==> src/rtl/alu_pkg.sv <==
// Shared definitions for the serial ALU byte protocol: opcodes, sequencer
// state encoding and per-opcode byte counts.
package alu_pkg;

  localparam logic [1:0] ALU_OP_ADD = 2'b00;
  localparam logic [1:0] ALU_OP_SUB = 2'b01;
  localparam logic [1:0] ALU_OP_MUL = 2'b10;
  localparam logic [1:0] ALU_OP_DIV = 2'b11;

  typedef enum logic [2:0] {
    ST_IDLE,
    ST_BEGIN,
    ST_SEND,
    ST_WAIT,
    ST_RECV,
    ST_DONE
  } alu_drv_state_t;

  // Division carries a 16-bit dividend plus a divisor byte.
  function automatic logic [1:0] n_operands(input logic [1:0] op);
    return (op == ALU_OP_DIV) ? 2'd3 : 2'd2;
  endfunction

  // Add/sub return a single byte; mul/div return two.
  function automatic logic [1:0] n_results(input logic [1:0] op);
    return ((op == ALU_OP_ADD) || (op == ALU_OP_SUB)) ? 2'd1 : 2'd2;
  endfunction

endpackage

==> src/rtl/alu_drv_watchdog.sv <==
// Load/enable cycle counter for the WAIT-state watchdog; expired is high on
// the LIMIT-th enabled cycle after a load.
module alu_drv_watchdog #(
  parameter int LIMIT = 64
) (
  input  logic clk,
  input  logic rst_n,
  input  logic load,
  input  logic en,
  output logic expired
);

  localparam int W = (LIMIT > 2) ? $clog2(LIMIT) : 1;
  localparam logic [W-1:0] LAST = W'(LIMIT - 1);

  logic [W-1:0] cnt_reg;

  assign expired = en && (cnt_reg == LAST);

  always_ff @(posedge clk or negedge rst_n) begin
    if (!rst_n) begin
      cnt_reg <= '0;
    end else if (load) begin
      cnt_reg <= '0;
    end else if (en && !expired) begin
      cnt_reg <= cnt_reg + 1'b1;
    end
  end

endmodule

==> src/rtl/alu_seq_driver.sv <==
// Host-side sequencer: serialises one ALU operation onto begin/in/op and
// gathers the result bytes. Watchdog enabled by ALU_SEQ_DRIVER_TIMEOUT_EN.
module alu_seq_driver
  import alu_pkg::*;
#(
  parameter int TIMEOUT_CYC = 64
) (
  input  logic        clk,
  input  logic        rst_n,
  input  logic        start,
  input  logic [1:0]  op,
  input  logic [7:0]  opnd_a,
  input  logic [7:0]  opnd_b,
  input  logic [7:0]  opnd_c,
  output logic        busy,
  output logic        done,
  output logic        err,
  output logic [15:0] result,
  output logic [1:0]  alu_op,
  output logic        alu_begin,
  output logic [7:0]  alu_in,
  input  logic [7:0]  alu_out,
  input  logic        alu_end
);

  alu_drv_state_t state_reg, state_next;
  logic [1:0]  op_reg, op_next;
  logic [7:0]  a_reg, a_next, b_reg, b_next, c_reg, c_next;
  logic [1:0]  cnt_reg, cnt_next;
  logic [7:0]  byte0_reg, byte0_next;
  logic        busy_reg, busy_next;
  logic        done_reg, done_next;
  logic        err_reg, err_next;
  logic [15:0] result_reg, result_next;
  logic        begin_reg, begin_next;
  logic [7:0]  in_reg, in_next;
  logic        timeout_hit;

`ifdef ALU_SEQ_DRIVER_TIMEOUT_EN
  logic wd_load;
  logic wd_en;

  assign wd_load = (state_next == ST_WAIT) && (state_reg != ST_WAIT);
  assign wd_en   = (state_reg == ST_WAIT);

  alu_drv_watchdog #(
    .LIMIT (TIMEOUT_CYC)
  ) u_watchdog (
    .clk     (clk),
    .rst_n   (rst_n),
    .load    (wd_load),
    .en      (wd_en),
    .expired (timeout_hit)
  );
`else
  // No watchdog in this build: WAIT never times out.
  assign timeout_hit = (TIMEOUT_CYC < 0);
`endif

  always_ff @(posedge clk or negedge rst_n) begin
    if (!rst_n) begin
      state_reg  <= ST_IDLE;
      op_reg     <= '0;
      a_reg      <= '0;
      b_reg      <= '0;
      c_reg      <= '0;
      cnt_reg    <= '0;
      byte0_reg  <= '0;
      busy_reg   <= 1'b0;
      done_reg   <= 1'b0;
      err_reg    <= 1'b0;
      result_reg <= '0;
      begin_reg  <= 1'b0;
      in_reg     <= '0;
    end else begin
      state_reg  <= state_next;
      op_reg     <= op_next;
      a_reg      <= a_next;
      b_reg      <= b_next;
      c_reg      <= c_next;
      cnt_reg    <= cnt_next;
      byte0_reg  <= byte0_next;
      busy_reg   <= busy_next;
      done_reg   <= done_next;
      err_reg    <= err_next;
      result_reg <= result_next;
      begin_reg  <= begin_next;
      in_reg     <= in_next;
    end
  end

  always_comb begin
    state_next  = state_reg;
    op_next     = op_reg;
    a_next      = a_reg;
    b_next      = b_reg;
    c_next      = c_reg;
    cnt_next    = cnt_reg;
    byte0_next  = byte0_reg;
    busy_next   = busy_reg;
    done_next   = 1'b0;
    err_next    = 1'b0;
    result_next = result_reg;
    begin_next  = 1'b0;
    in_next     = in_reg;

    unique case (state_reg)
      ST_IDLE: begin
        if (start) begin
          op_next    = op;
          a_next     = opnd_a;
          b_next     = opnd_b;
          c_next     = opnd_c;
          busy_next  = 1'b1;
          begin_next = 1'b1;
          in_next    = 8'h00;
          state_next = ST_BEGIN;
        end
      end
      ST_BEGIN: begin
        in_next    = a_reg;
        cnt_next   = 2'd1;
        state_next = ST_SEND;
      end
      ST_SEND: begin
        // cnt_reg is the number of bytes already on the bus, including this one.
        if (cnt_reg == n_operands(op_reg)) begin
          in_next    = 8'h00;
          state_next = ST_WAIT;
        end else begin
          in_next  = (cnt_reg == 2'd1) ? b_reg : c_reg;
          cnt_next = cnt_reg + 2'd1;
        end
      end
      ST_WAIT: begin
        if (alu_end) begin
          byte0_next = alu_out;
          // Single-byte results finish here so add/sub keep the 5-cycle latency.
          if (n_results(op_reg) == 2'd1) begin
            result_next = {8'h00, alu_out};
            done_next   = 1'b1;
            state_next  = ST_DONE;
          end else begin
            state_next = ST_RECV;
          end
        end else if (timeout_hit) begin
          err_next   = 1'b1;
          busy_next  = 1'b0;
          state_next = ST_IDLE;
        end
      end
      ST_RECV: begin
        // A dropped alu_end means the second byte never came; it reads as zero.
        result_next = {byte0_reg, alu_end ? alu_out : 8'h00};
        done_next   = 1'b1;
        state_next  = ST_DONE;
      end
      ST_DONE: begin
        busy_next  = 1'b0;
        state_next = ST_IDLE;
      end
      default: begin
        state_next = ST_IDLE;
      end
    endcase
  end

  assign busy      = busy_reg;
  assign done      = done_reg;
  assign err       = err_reg;
  assign result    = result_reg;
  assign alu_op    = op_reg;
  assign alu_begin = begin_reg;
  assign alu_in    = in_reg;

endmodule

==> config.mk <==
export PLATFORM = ihp-sg13g2
export DESIGN_NAME = alu_seq_driver
export DESIGN_NICKNAME = d
export VERILOG_FILES = /design/src/rtl/alu_pkg.sv /design/src/rtl/alu_drv_watchdog.sv /design/src/rtl/alu_seq_driver.sv
export SDC_FILE = /design/constraint.sdc
export NUM_CORES = 1
export LEC_CHECK = 0
export ABC_CLOCK_PERIOD_IN_PS = 1200
export BUFFER_PORTS_ARGS = -buffer_cell sg13g2_buf_4
export CAP_MARGIN = 10
export CORE_MARGIN = 17
export CORE_UTILIZATION = 40
export DETAILED_ROUTE_END_ITERATION = 7
export REMOVE_ABC_BUFFERS = 1
export SYNTH_ARGS = -nofsm -noshare
export SYNTH_HDL_FRONTEND = slang
export SYNTH_SLANG_ARGS = --single-unit
==> constraint.sdc <==
create_clock -name clk -period 1.2 [get_ports clk]
set_input_delay 0.12 -clock clk [delete_from_list [all_inputs] [get_ports clk]]
set_output_delay 0.12 -clock clk [all_outputs]
set_load 0.005 [all_outputs]
==> impl_metrics.env, run 1 <==
export IMPL_rsz0062_at_grt="false"
export IMPL_layoutNonFillerInstCount=405
export IMPL_place_hpwl_mm=7.252
export IMPL_cp_start_kind="flop"
export IMPL_yosysSeqAreaShare_pct=59.32
export IMPL_initial_utilization_pct=41.38
export IMPL_cp_arrival_ps=1290
export IMPL_p_leak_nw=422.6
export IMPL_drv_cap=0
export IMPL_largest_reg_flops=16
export IMPL_power_density_nw_per_um2=1236
export IMPL_clock_skew_ps=2.714
export IMPL_track_usage_pct=6.233
export IMPL_layout_drive_gt1_share_pct=24.44
export IMPL_cts_sinks=66
export IMPL_holdWs_ps=73.21
export IMPL_via_per_inst=5.437
export IMPL_cts_root_buf="buf_4"
export IMPL_ant_nets=0
export IMPL_cts_setup_buffers=0
export IMPL_final_hold_viol_count=0
export IMPL_clk_path_buf_depth=2
export IMPL_syn_avg_cell_area_um2=21.46
export IMPL_clk_pin_slew_ps=30
export IMPL_wl_mm=9.659
export IMPL_place_gp_congestion=0.5227
export IMPL_finalPower_mw=9.264
export IMPL_via_count=2202
export IMPL_yosys_warnings=1
export IMPL_path_max_fanout=6
export IMPL_clk_latency_ps=330
export IMPL_route_detailed_drc=0
export IMPL_syn_inst=254
export IMPL_max_freq_mhz=928.0
export IMPL_synth_seq_cells=66
export IMPL_io_buffers=66
export IMPL_finalCriticalPeriod_ps=1078
export IMPL_cts_max_level=4
export IMPL_io_pins=68
export IMPL_dpl_instance_area_um2=6452
export IMPL_dr_first_iter_drc_count=126
export IMPL_cts_buffers=17
export IMPL_die_y_um=150.7
export IMPL_dr_pass1_iters=4
export IMPL_die_x_um=150.7
export IMPL_area_growth_pct=37.48
export IMPL_critPathRequiredTime_ps=1410
export IMPL_worstSetupPathType="flop to flop"
export IMPL_grt_pass1_wl_mm=15.64
export IMPL_design_area_um2=7493
export IMPL_syn_area_um2=5450
export IMPL_wire_per_inst_um=23.85
export IMPL_utilization_pct=56.89
export IMPL_dp_cells=339
export IMPL_die_area_um2=22720
export IMPL_overflow=0
export IMPL_worstSetupEndpointType="flop"
export IMPL_final_setup_viol_count=0
export IMPL_post_route_period_util_pct=89.80
export IMPL_std_cell_rows=30
export IMPL_synth_cell_type_count=30
export IMPL_taps=0
export IMPL_antenna_found_initial=0
export IMPL_coreArea_um2=13170
export IMPL_peakVddDrop_uv=21810
export IMPL_drv_fanout=1
export IMPL_violations="fanout limit"
export IMPL_grt_max_degree=17
export IMPL_slew_headroom_pct=83.50
export IMPL_num_nets_final=431
export IMPL_cts_tree="built"
export IMPL_final_max_slew_viol_count=0
export IMPL_antenna_cells=0
export IMPL_status="finished, violations left"
export IMPL_min_path_type="primary input to flop"
export IMPL_grt_pass1_vias=2427
export IMPL_tightest_slew_ps=413.7
routing by layer:
layer   routed length (um)  vias up  global-route usage (%)
Metal1                   -     1210                       -
Metal2                5132      969                   15.19
Metal3                4472       23                   10.28
Metal4                  54        0                       0
Metal5                   0        -                       0
area by class of cell:
type | count | area (um^2)
inverters | 24 | 130.6
flip-flops and latches | 66 | 3233
repair buffers | 138 | 1838
fillers | 671 | 5679
clock buffers | 17 | 391.9
clock inverters | 14 | 76.20
tie cells | 1 | 7.258
multi-input cells | 145 | 1816
final timing paths:
| kind | start | endpoint | slack (ps) | cells past startpoint |
|---|---|---|---|---|
| max in group asynchronous | rst_n | alu_in[4] | 390 | 4 |
| max reg2reg | state_reg[1] | c_reg[4] | 120 | 4 |
| min | start | state_reg[0] | 70 | 4 |
| max | state_reg[1] | c_reg[4] | 120 | 4 |
| min reg2reg | byte0_reg[7] | result[15] | 280 | 2 |
| min in group asynchronous | rst_n | byte0_reg[1] | 380 | 2 |
power breakdown:
group / internal [mW] / switching [mW]
clock network: 1.04 / 0.627
logic: 1.64 / 1.06
registers: 4.49 / 0.409
total: 7.16 / 2.10
kinds of logic after synthesis:
group / count (synthesis) / share of synthesized area (%)
AOI/OAI and AO/OA: 37 / 6.719
buffers and inverters: 42 / 7.224
DFF: 66 / 59.32
muxes: 50 / 16.65
other: 1 / 0.1332
and+or+nand+nor: 58 / 9.954
cells in the final DEF (no fill, tap or decap), drive strengths merged, types with 4 or more instances in the layout:
master / n
a21oi: 4
a22oi: 8
nand4: 8
inv: 38
dfrbpq: 66
and2: 11
mux2: 50
or2: 8
nor2: 5
dlygate4sd3: 35
o21ai: 22
buf: 120
nand2: 12
through the flow:
step	TNS, ps	setup WS, ps
after CTS	0	111.6
final	0	122.4
after global placement	0	140.2
after global routing	0	3.059
after detailed placement	0	116.6
after floorplan	-5665	-190.8
synthesized netlist by cell type (all sizes together):
master	n	area (um^2)
and4	1	14.52
nand3	3	27.22
or2	8	72.58
a221oi	2	29.03
a22oi	8	86.79
mux2	50	907.2
and2	11	99.79
nor2b	1	9.072
nand2	12	90.72
a21oi	4	36.29
tielo	1	7.258
buf	18	263.1
inv	24	130.6
and3	1	12.70
a21o	1	14.52
nor4	1	10.89
o21ai	22	199.6
or3	1	12.70
nand2b	3	27.22
dfrbpq	66	3233
nor2	5	43.55
nor3	3	34.47
nand4	8	87.09
worst max-delay path: stages, from the launching register on:
cell      delay, ps
dfrbpq_1        230
nor2_2          130
nand2_1         250
buf_1           200
mux2_1          160
repair_timing:
item | CTS | global route
setup endpoints to repair | 0 | 1
hold buffers | 35 | 0
gates resized for setup | 0 | 1
hold endpoints to repair | 37 | 0
Note: power is estimated with default switching activity, not from simulation.
==> run 2: changes to the inputs <==
RECOVER_POWER = 50   (was not set)
SYNTH_HIERARCHICAL = 1   (was not set)
==> impl_metrics.env, run 2 <==
export IMPL_synth_area_leaders="dfrbpq_1 (59%), mux2_1 (17%), o21ai_1 (3.7%)"
export IMPL_power_density_nw_per_um2=1224
export IMPL_violations="fanout limit"
export IMPL_final_hold_viol_count=0
export IMPL_max_freq_mhz=934.6
export IMPL_place_hpwl_mm=7.252
export IMPL_status="finished, violations left"
export IMPL_peakVddDrop_uv=21760
export IMPL_dr_first_iter_drc_count=128
export IMPL_syn_area_um2=5450
export IMPL_grt_max_degree=17
export IMPL_ant_nets=0
export IMPL_overflow=0
export IMPL_synth_area_leader_cell="dfrbpq_1"
export IMPL_layoutNonFillerInstCount=405
export IMPL_antenna_cells=0
export IMPL_track_usage_pct=6.233
export IMPL_die_x_um=150.7
export IMPL_r2r_cells=4
export IMPL_post_route_period_util_pct=89.16
export IMPL_cts_tree="built"
export IMPL_die_y_um=150.7
export IMPL_synth_flop_cell="dfrbpq_1"
export IMPL_cp_start_kind="flop"
export IMPL_largest_reg_flops=16
export IMPL_yosysSeqAreaShare_pct=59.32
export IMPL_clk_pin_slew_ps=30
export IMPL_yosys_warnings=3
export IMPL_num_nets_final=431
export IMPL_drv_fanout=1
export IMPL_final_setup_viol_count=0
export IMPL_worstSetupPathType="flop to flop"
export IMPL_cp_arrival_ps=1280
export IMPL_p_leak_nw=418.4
export IMPL_finalPower_mw=9.153
export IMPL_yosysMostFrequentCell="dfrbpq_1"
export IMPL_via_per_inst=5.501
export IMPL_wire_per_inst_um=23.89
export IMPL_io_pins=68
export IMPL_layout_drive_gt1_share_pct=16.79
export IMPL_cts_max_level=4
export IMPL_mostFrequentLayoutCells="dfrbpq_1 (66), mux2_1 (50), inv_1 (38), buf_4 (38), dlygate4sd3_1 (35)"
export IMPL_metal3_length_mm=4.510
export IMPL_synth_cell_type_count=30
export IMPL_clk_path_buf_depth=2
export IMPL_area_growth_pct=37.18
export IMPL_rsz0062_at_grt="false"
export IMPL_place_gp_congestion=0.5227
export IMPL_tightest_slew_ps=411.8
export IMPL_grt_pass1_vias=2427
export IMPL_route_detailed_drc=0
export IMPL_coreArea_um2=13170
export IMPL_min_path_type="primary input to flop"
export IMPL_slew_headroom_pct=83.58
export IMPL_antenna_found_initial=0
export IMPL_cts_buffers=17
export IMPL_wl_mm=9.676
export IMPL_route_metal4_wl_um=83
export IMPL_dr_pass1_iters=5
export IMPL_initial_utilization_pct=41.38
export IMPL_final_max_slew_viol_count=0
export IMPL_final_common_cell="dfrbpq_1"
export IMPL_min_delay_path_depth=4
export IMPL_syn_avg_cell_area_um2=21.46
export IMPL_clock_skew_ps=2.403
export IMPL_finalCriticalPeriod_ps=1070
export IMPL_syn_inst=254
export IMPL_dr_max_layer_used="Metal4"
export IMPL_std_cell_rows=30
export IMPL_synth_seq_cells=66
export IMPL_dp_cells=339
export IMPL_io_buffers=66
export IMPL_worstSetupEndpointType="flop"
export IMPL_synth_commonest_cells="dfrbpq_1 (66), mux2_1 (50), inv_1 (24)"
export IMPL_grt_pass1_wl_mm=15.64
export IMPL_cts_sinks=66
export IMPL_clk_latency_ps=330
export IMPL_drv_cap=0
export IMPL_die_area_um2=22720
export IMPL_path_max_fanout=6
export IMPL_metal2Wirelength_mm=5.082
export IMPL_taps=0
export IMPL_critPathRequiredTime_ps=1410
export IMPL_via_count=2228
export IMPL_yosys_area_top_type_share_pct=59.32
export IMPL_cts_root_buf="buf_4"
run 2: final timing paths:
kind                       slack (ps)    startpoint      endpoint
setup reg to reg                  130  state_reg[1]      c_reg[4]
max in group asynchronous         220         rst_n  byte0_reg[0]
setup / recovery                  130  state_reg[1]      c_reg[4]
min in group asynchronous         460         rst_n  byte0_reg[1]
hold reg to reg                   280  byte0_reg[7]    result[15]
hold / removal                     70         start  state_reg[0]
run 2: worst max-delay path: stages (launching register included):
cell and delay (ps):
dfrbpq_1 230, nor2_2 140, nand2_1 240, buf_1 190
mux2_1 160
run 2: cell families (layout without fill, tap and decap cells):
logic type / after synthesis / after routing / share of synthesized area (%)
AO/OA/AOI/OAI: 37 / 37 / 6.719
buffers and inverters: 42 / 193 / 7.224
flip-flops: 66 / 66 / 59.32
multiplexers: 50 / 50 / 16.65
other: 1 / 1 / 0.1332
AND/OR/NAND/NOR: 58 / 58 / 9.954
run 2: per-stage QoR:
step                setup TNS [ps]  util [%]  setup WS [ps]  hold WS, ps  area [um^2]
finish                           0     56.76          130.0        74.24         7477
global route                     0     56.76          7.068        78.62         7477
CTS                              0     56.87          111.6        70.97         7492
detailed placement               0     48.98          116.6        269.0         6452
global placement                 0     48.98          140.2        269.7         6452
floorplan                    -5665         -         -190.8        217.0         5187
run 2: per-layer routing:
| metal | track usage (%) | up-vias |
|---|---|---|
| Metal5 | 0 | - |
| Metal4 | 0 | 0 |
| Metal3 | 10.28 | 19 |
| Metal2 | 15.19 | 998 |
| Metal1 | - | 1211 |
run 2: what timing repair did:
item,CTS,global route
resized for setup,0,1
endpoints found under the hold margin,37,0
endpoints found under the setup margin,0,1
setup buffers,0,0
hold buffers,35,0
run 2: final cells by class:
type / instances / area [um^2]
Multi-Input combinational cell: 145 / 1816
Inverter: 24 / 130.6
Timing Repair Buffer: 138 / 1822
Tie cell: 1 / 7.258
Fill cell: 674 / 5695
Clock inverter: 14 / 76.20
Clock buffer: 17 / 391.9
Sequential cell: 66 / 3233
run 2: power breakdown:
| group | switching (mW) | internal, mW | total [mW] |
|---|---|---|---|
| combinational | 1.06 | 1.56 | 2.63 |
| sequential | 0.371 | 4.49 | 4.86 |
| clock | 0.628 | 1.04 | 1.67 |
| total | 2.06 | 7.09 | 9.15 |
==> run 3: changes to the inputs <==
ABC_CLOCK_PERIOD_IN_PS = 900   (was 1200)
REMOVE_ABC_BUFFERS = not set   (was 1)
clock period = 0.9 ns   (was 1.2 ns; I/O delays follow)
==> impl_metrics.env, run 3 (synthesized netlist as in run 2, its figures left out) <==
export IMPL_status="finished, violations left"
export IMPL_violations="fanout limit, setup timing"
export IMPL_ant_nets=0
export IMPL_cts_sinks=66
export IMPL_clk_latency_ps=330
export IMPL_coreArea_um2=13170
export IMPL_use_metal2_pct=15.45
export IMPL_wire_per_inst_um=23.47
export IMPL_reg2reg_slack_ps=-9
export IMPL_peakVddDrop_uv=16010
export IMPL_min_path_type="primary input to flop"
export IMPL_worstSetupPathType="flop to flop"
export IMPL_die_y_um=150.7
export IMPL_clk_path_buf_depth=2
export IMPL_final_max_slew_viol_count=0
export IMPL_rr_startpoint="state_reg[1]"
export IMPL_final_hold_viol_count=0
export IMPL_via_per_inst=5.409
export IMPL_min_delay_path_depth=4
export IMPL_layout_drive_gt1_share_pct=27.57
export IMPL_clk_pin_slew_ps=30
export IMPL_worstSetupEndpointType="flop"
export IMPL_hp_start="start"
export IMPL_gr_usage_metal4_pct=0
export IMPL_fin_ws_ps=-9.280
export IMPL_track_usage_pct=6.363
export IMPL_cp_start_kind="flop"
export IMPL_drv_fanout=1
export IMPL_place_hpwl_mm=7.410
export IMPL_critPathRequiredTime_ps=1120
export IMPL_num_fill_cells=641
export IMPL_p_leak_nw=400.5
export IMPL_antenna_cells=0
export IMPL_rsz0062_at_grt="true"
export IMPL_whs_endpoint="state_reg[0]"
export IMPL_multi_input_area_um2=1834
export IMPL_std_cell_rows=30
export IMPL_design_area_um2=7954
export IMPL_largest_reg_flops=16
export IMPL_holdWs_ps=27.80
export IMPL_power_density_nw_per_um2=1631
export IMPL_cts_tree="built"
export IMPL_dpl_instance_area_um2=6708
export IMPL_fin_setup_tns_ps=-57.24
export IMPL_grt_pass1_wl_mm=16.09
export IMPL_final_common_cell="buf_4"
export IMPL_max_freq_mhz=1100
export IMPL_route_detailed_drc=0
export IMPL_area_growth_pct=45.94
export IMPL_io_pins=68
export IMPL_io_buffers=66
export IMPL_slew_headroom_pct=91.05
export IMPL_top_usage_layer="Metal2"
export IMPL_metal3_usage_pct=10.53
export IMPL_wl_mm=10.04
export IMPL_place_gp_congestion=0.5057
export IMPL_dp_slack_ps=-97.68
export IMPL_dr_first_iter_drc_count=152
export IMPL_post_route_period_util_pct=101.0
export IMPL_cts_root_buf="buf_4"
export IMPL_drv_cap=0
export IMPL_final_setup_viol_count=16
export IMPL_die_area_um2=22720
export IMPL_via_count=2315
export IMPL_path_max_fanout=5
export IMPL_taps=0
export IMPL_grt_max_degree=17
export IMPL_dr_pass1_iters=4
export IMPL_die_x_um=150.7
export IMPL_mostFrequentLayoutCells="buf_4 (64), dfrbpq_1 (60), mux2_1 (50)"
export IMPL_grt_pass1_vias=2570
export IMPL_antenna_found_initial=0
export IMPL_finalPower_mw=12.97
export IMPL_syn_num_nets=292
export IMPL_tightest_slew_ps=224.3
export IMPL_cts_buffers=17
export IMPL_regArea_um2=3244
export IMPL_num_nets_final=454
export IMPL_cp_arrival_ps=1130
export IMPL_r2r_cells=6
export IMPL_finalCriticalPeriod_ps=909.3
export IMPL_initial_utilization_pct=41.38
export IMPL_clock_skew_ps=4.809
export IMPL_overflow=0
export IMPL_cts_max_level=4
export IMPL_critPathLaunch="state_reg[1]"
export IMPL_r2r_end="b_reg[6]"
-- run 3: cell count changes in the layout (fill, tap and decap cells not counted), moves of 2 or more --
cell	delta
buf_16	+4
buf_8	+5
buf_4	+26
dlygate4sd2_1	-26
nand2_2	+2
nand2_1	-2
dlygate4sd1_1	+5
dfrbpq_1	-6
buf_1	+4
buf_2	+5
dfrbpq_2	+6
-- run 3: area by class of cell --
cell class | count | share of cell area (%)
timing repair buffer | 161 | 28.51
clock buffer | 17 | 4.927
multi-input combinational | 145 | 23.06
sequential | 66 | 40.78
tie | 1 | 0.09124
inverter | 24 | 1.665
clock inverter | 14 | 0.9580
-- run 3: how the worst max path moves through the flow --
stage           endpoint  slack, ps  cells after the start
2_1_floorplan  result[3]       -140                      8
3_3_place_gp   alu_in[7]        -40                      4
3_5_place_dp   alu_in[7]       -100                      4
4_1_cts        alu_in[7]        -20                      5
5_1_grt         a_reg[4]        -80                      6
6_report        b_reg[6]         -9                      6
-- run 3: what timing repair did --
action | CTS | global route
gates resized for setup | 7 | 21
hold endpoints to repair | 38 | 0
endpoints found under the setup margin | 47 | 57
pin swaps | 8 | 11
hold buffers | 35 | 0
setup buffers | 3 | 4
-- run 3: layer usage --
layer,part of all wire (%),wire [um]
Metal4,1.2,120
Metal2,52,5201
Metal5,0.14,14
Metal3,47,4708
-- run 3: metrics by stage --
step,cells,utilization (%)
6_report,428,60.39
5_1_grt,428,60.39
4_1_cts,424,59.20
3_5_place_dp,355,50.92
3_3_place_gp,354,50.87
2_1_floorplan,254,-
-- run 3: worst max-delay path, stage by stage, from the launching register on --
cell,delay (ps)
dfrbpq_2,200
nor2_2,100
buf_2,110
nand2_2,50
buf_8,110
buf_1,90
mux2_1,130
-- run 3: where the power goes --
| group | total (mW) | internal [mW] | switching, mW |
|---|---|---|---|
| registers | 6.52 | 6.01 | 0.510 |
| logic | 4.23 | 2.64 | 1.58 |
| clock network | 2.23 | 1.38 | 0.843 |
| total | 13.0 | 10.0 | 2.94 |
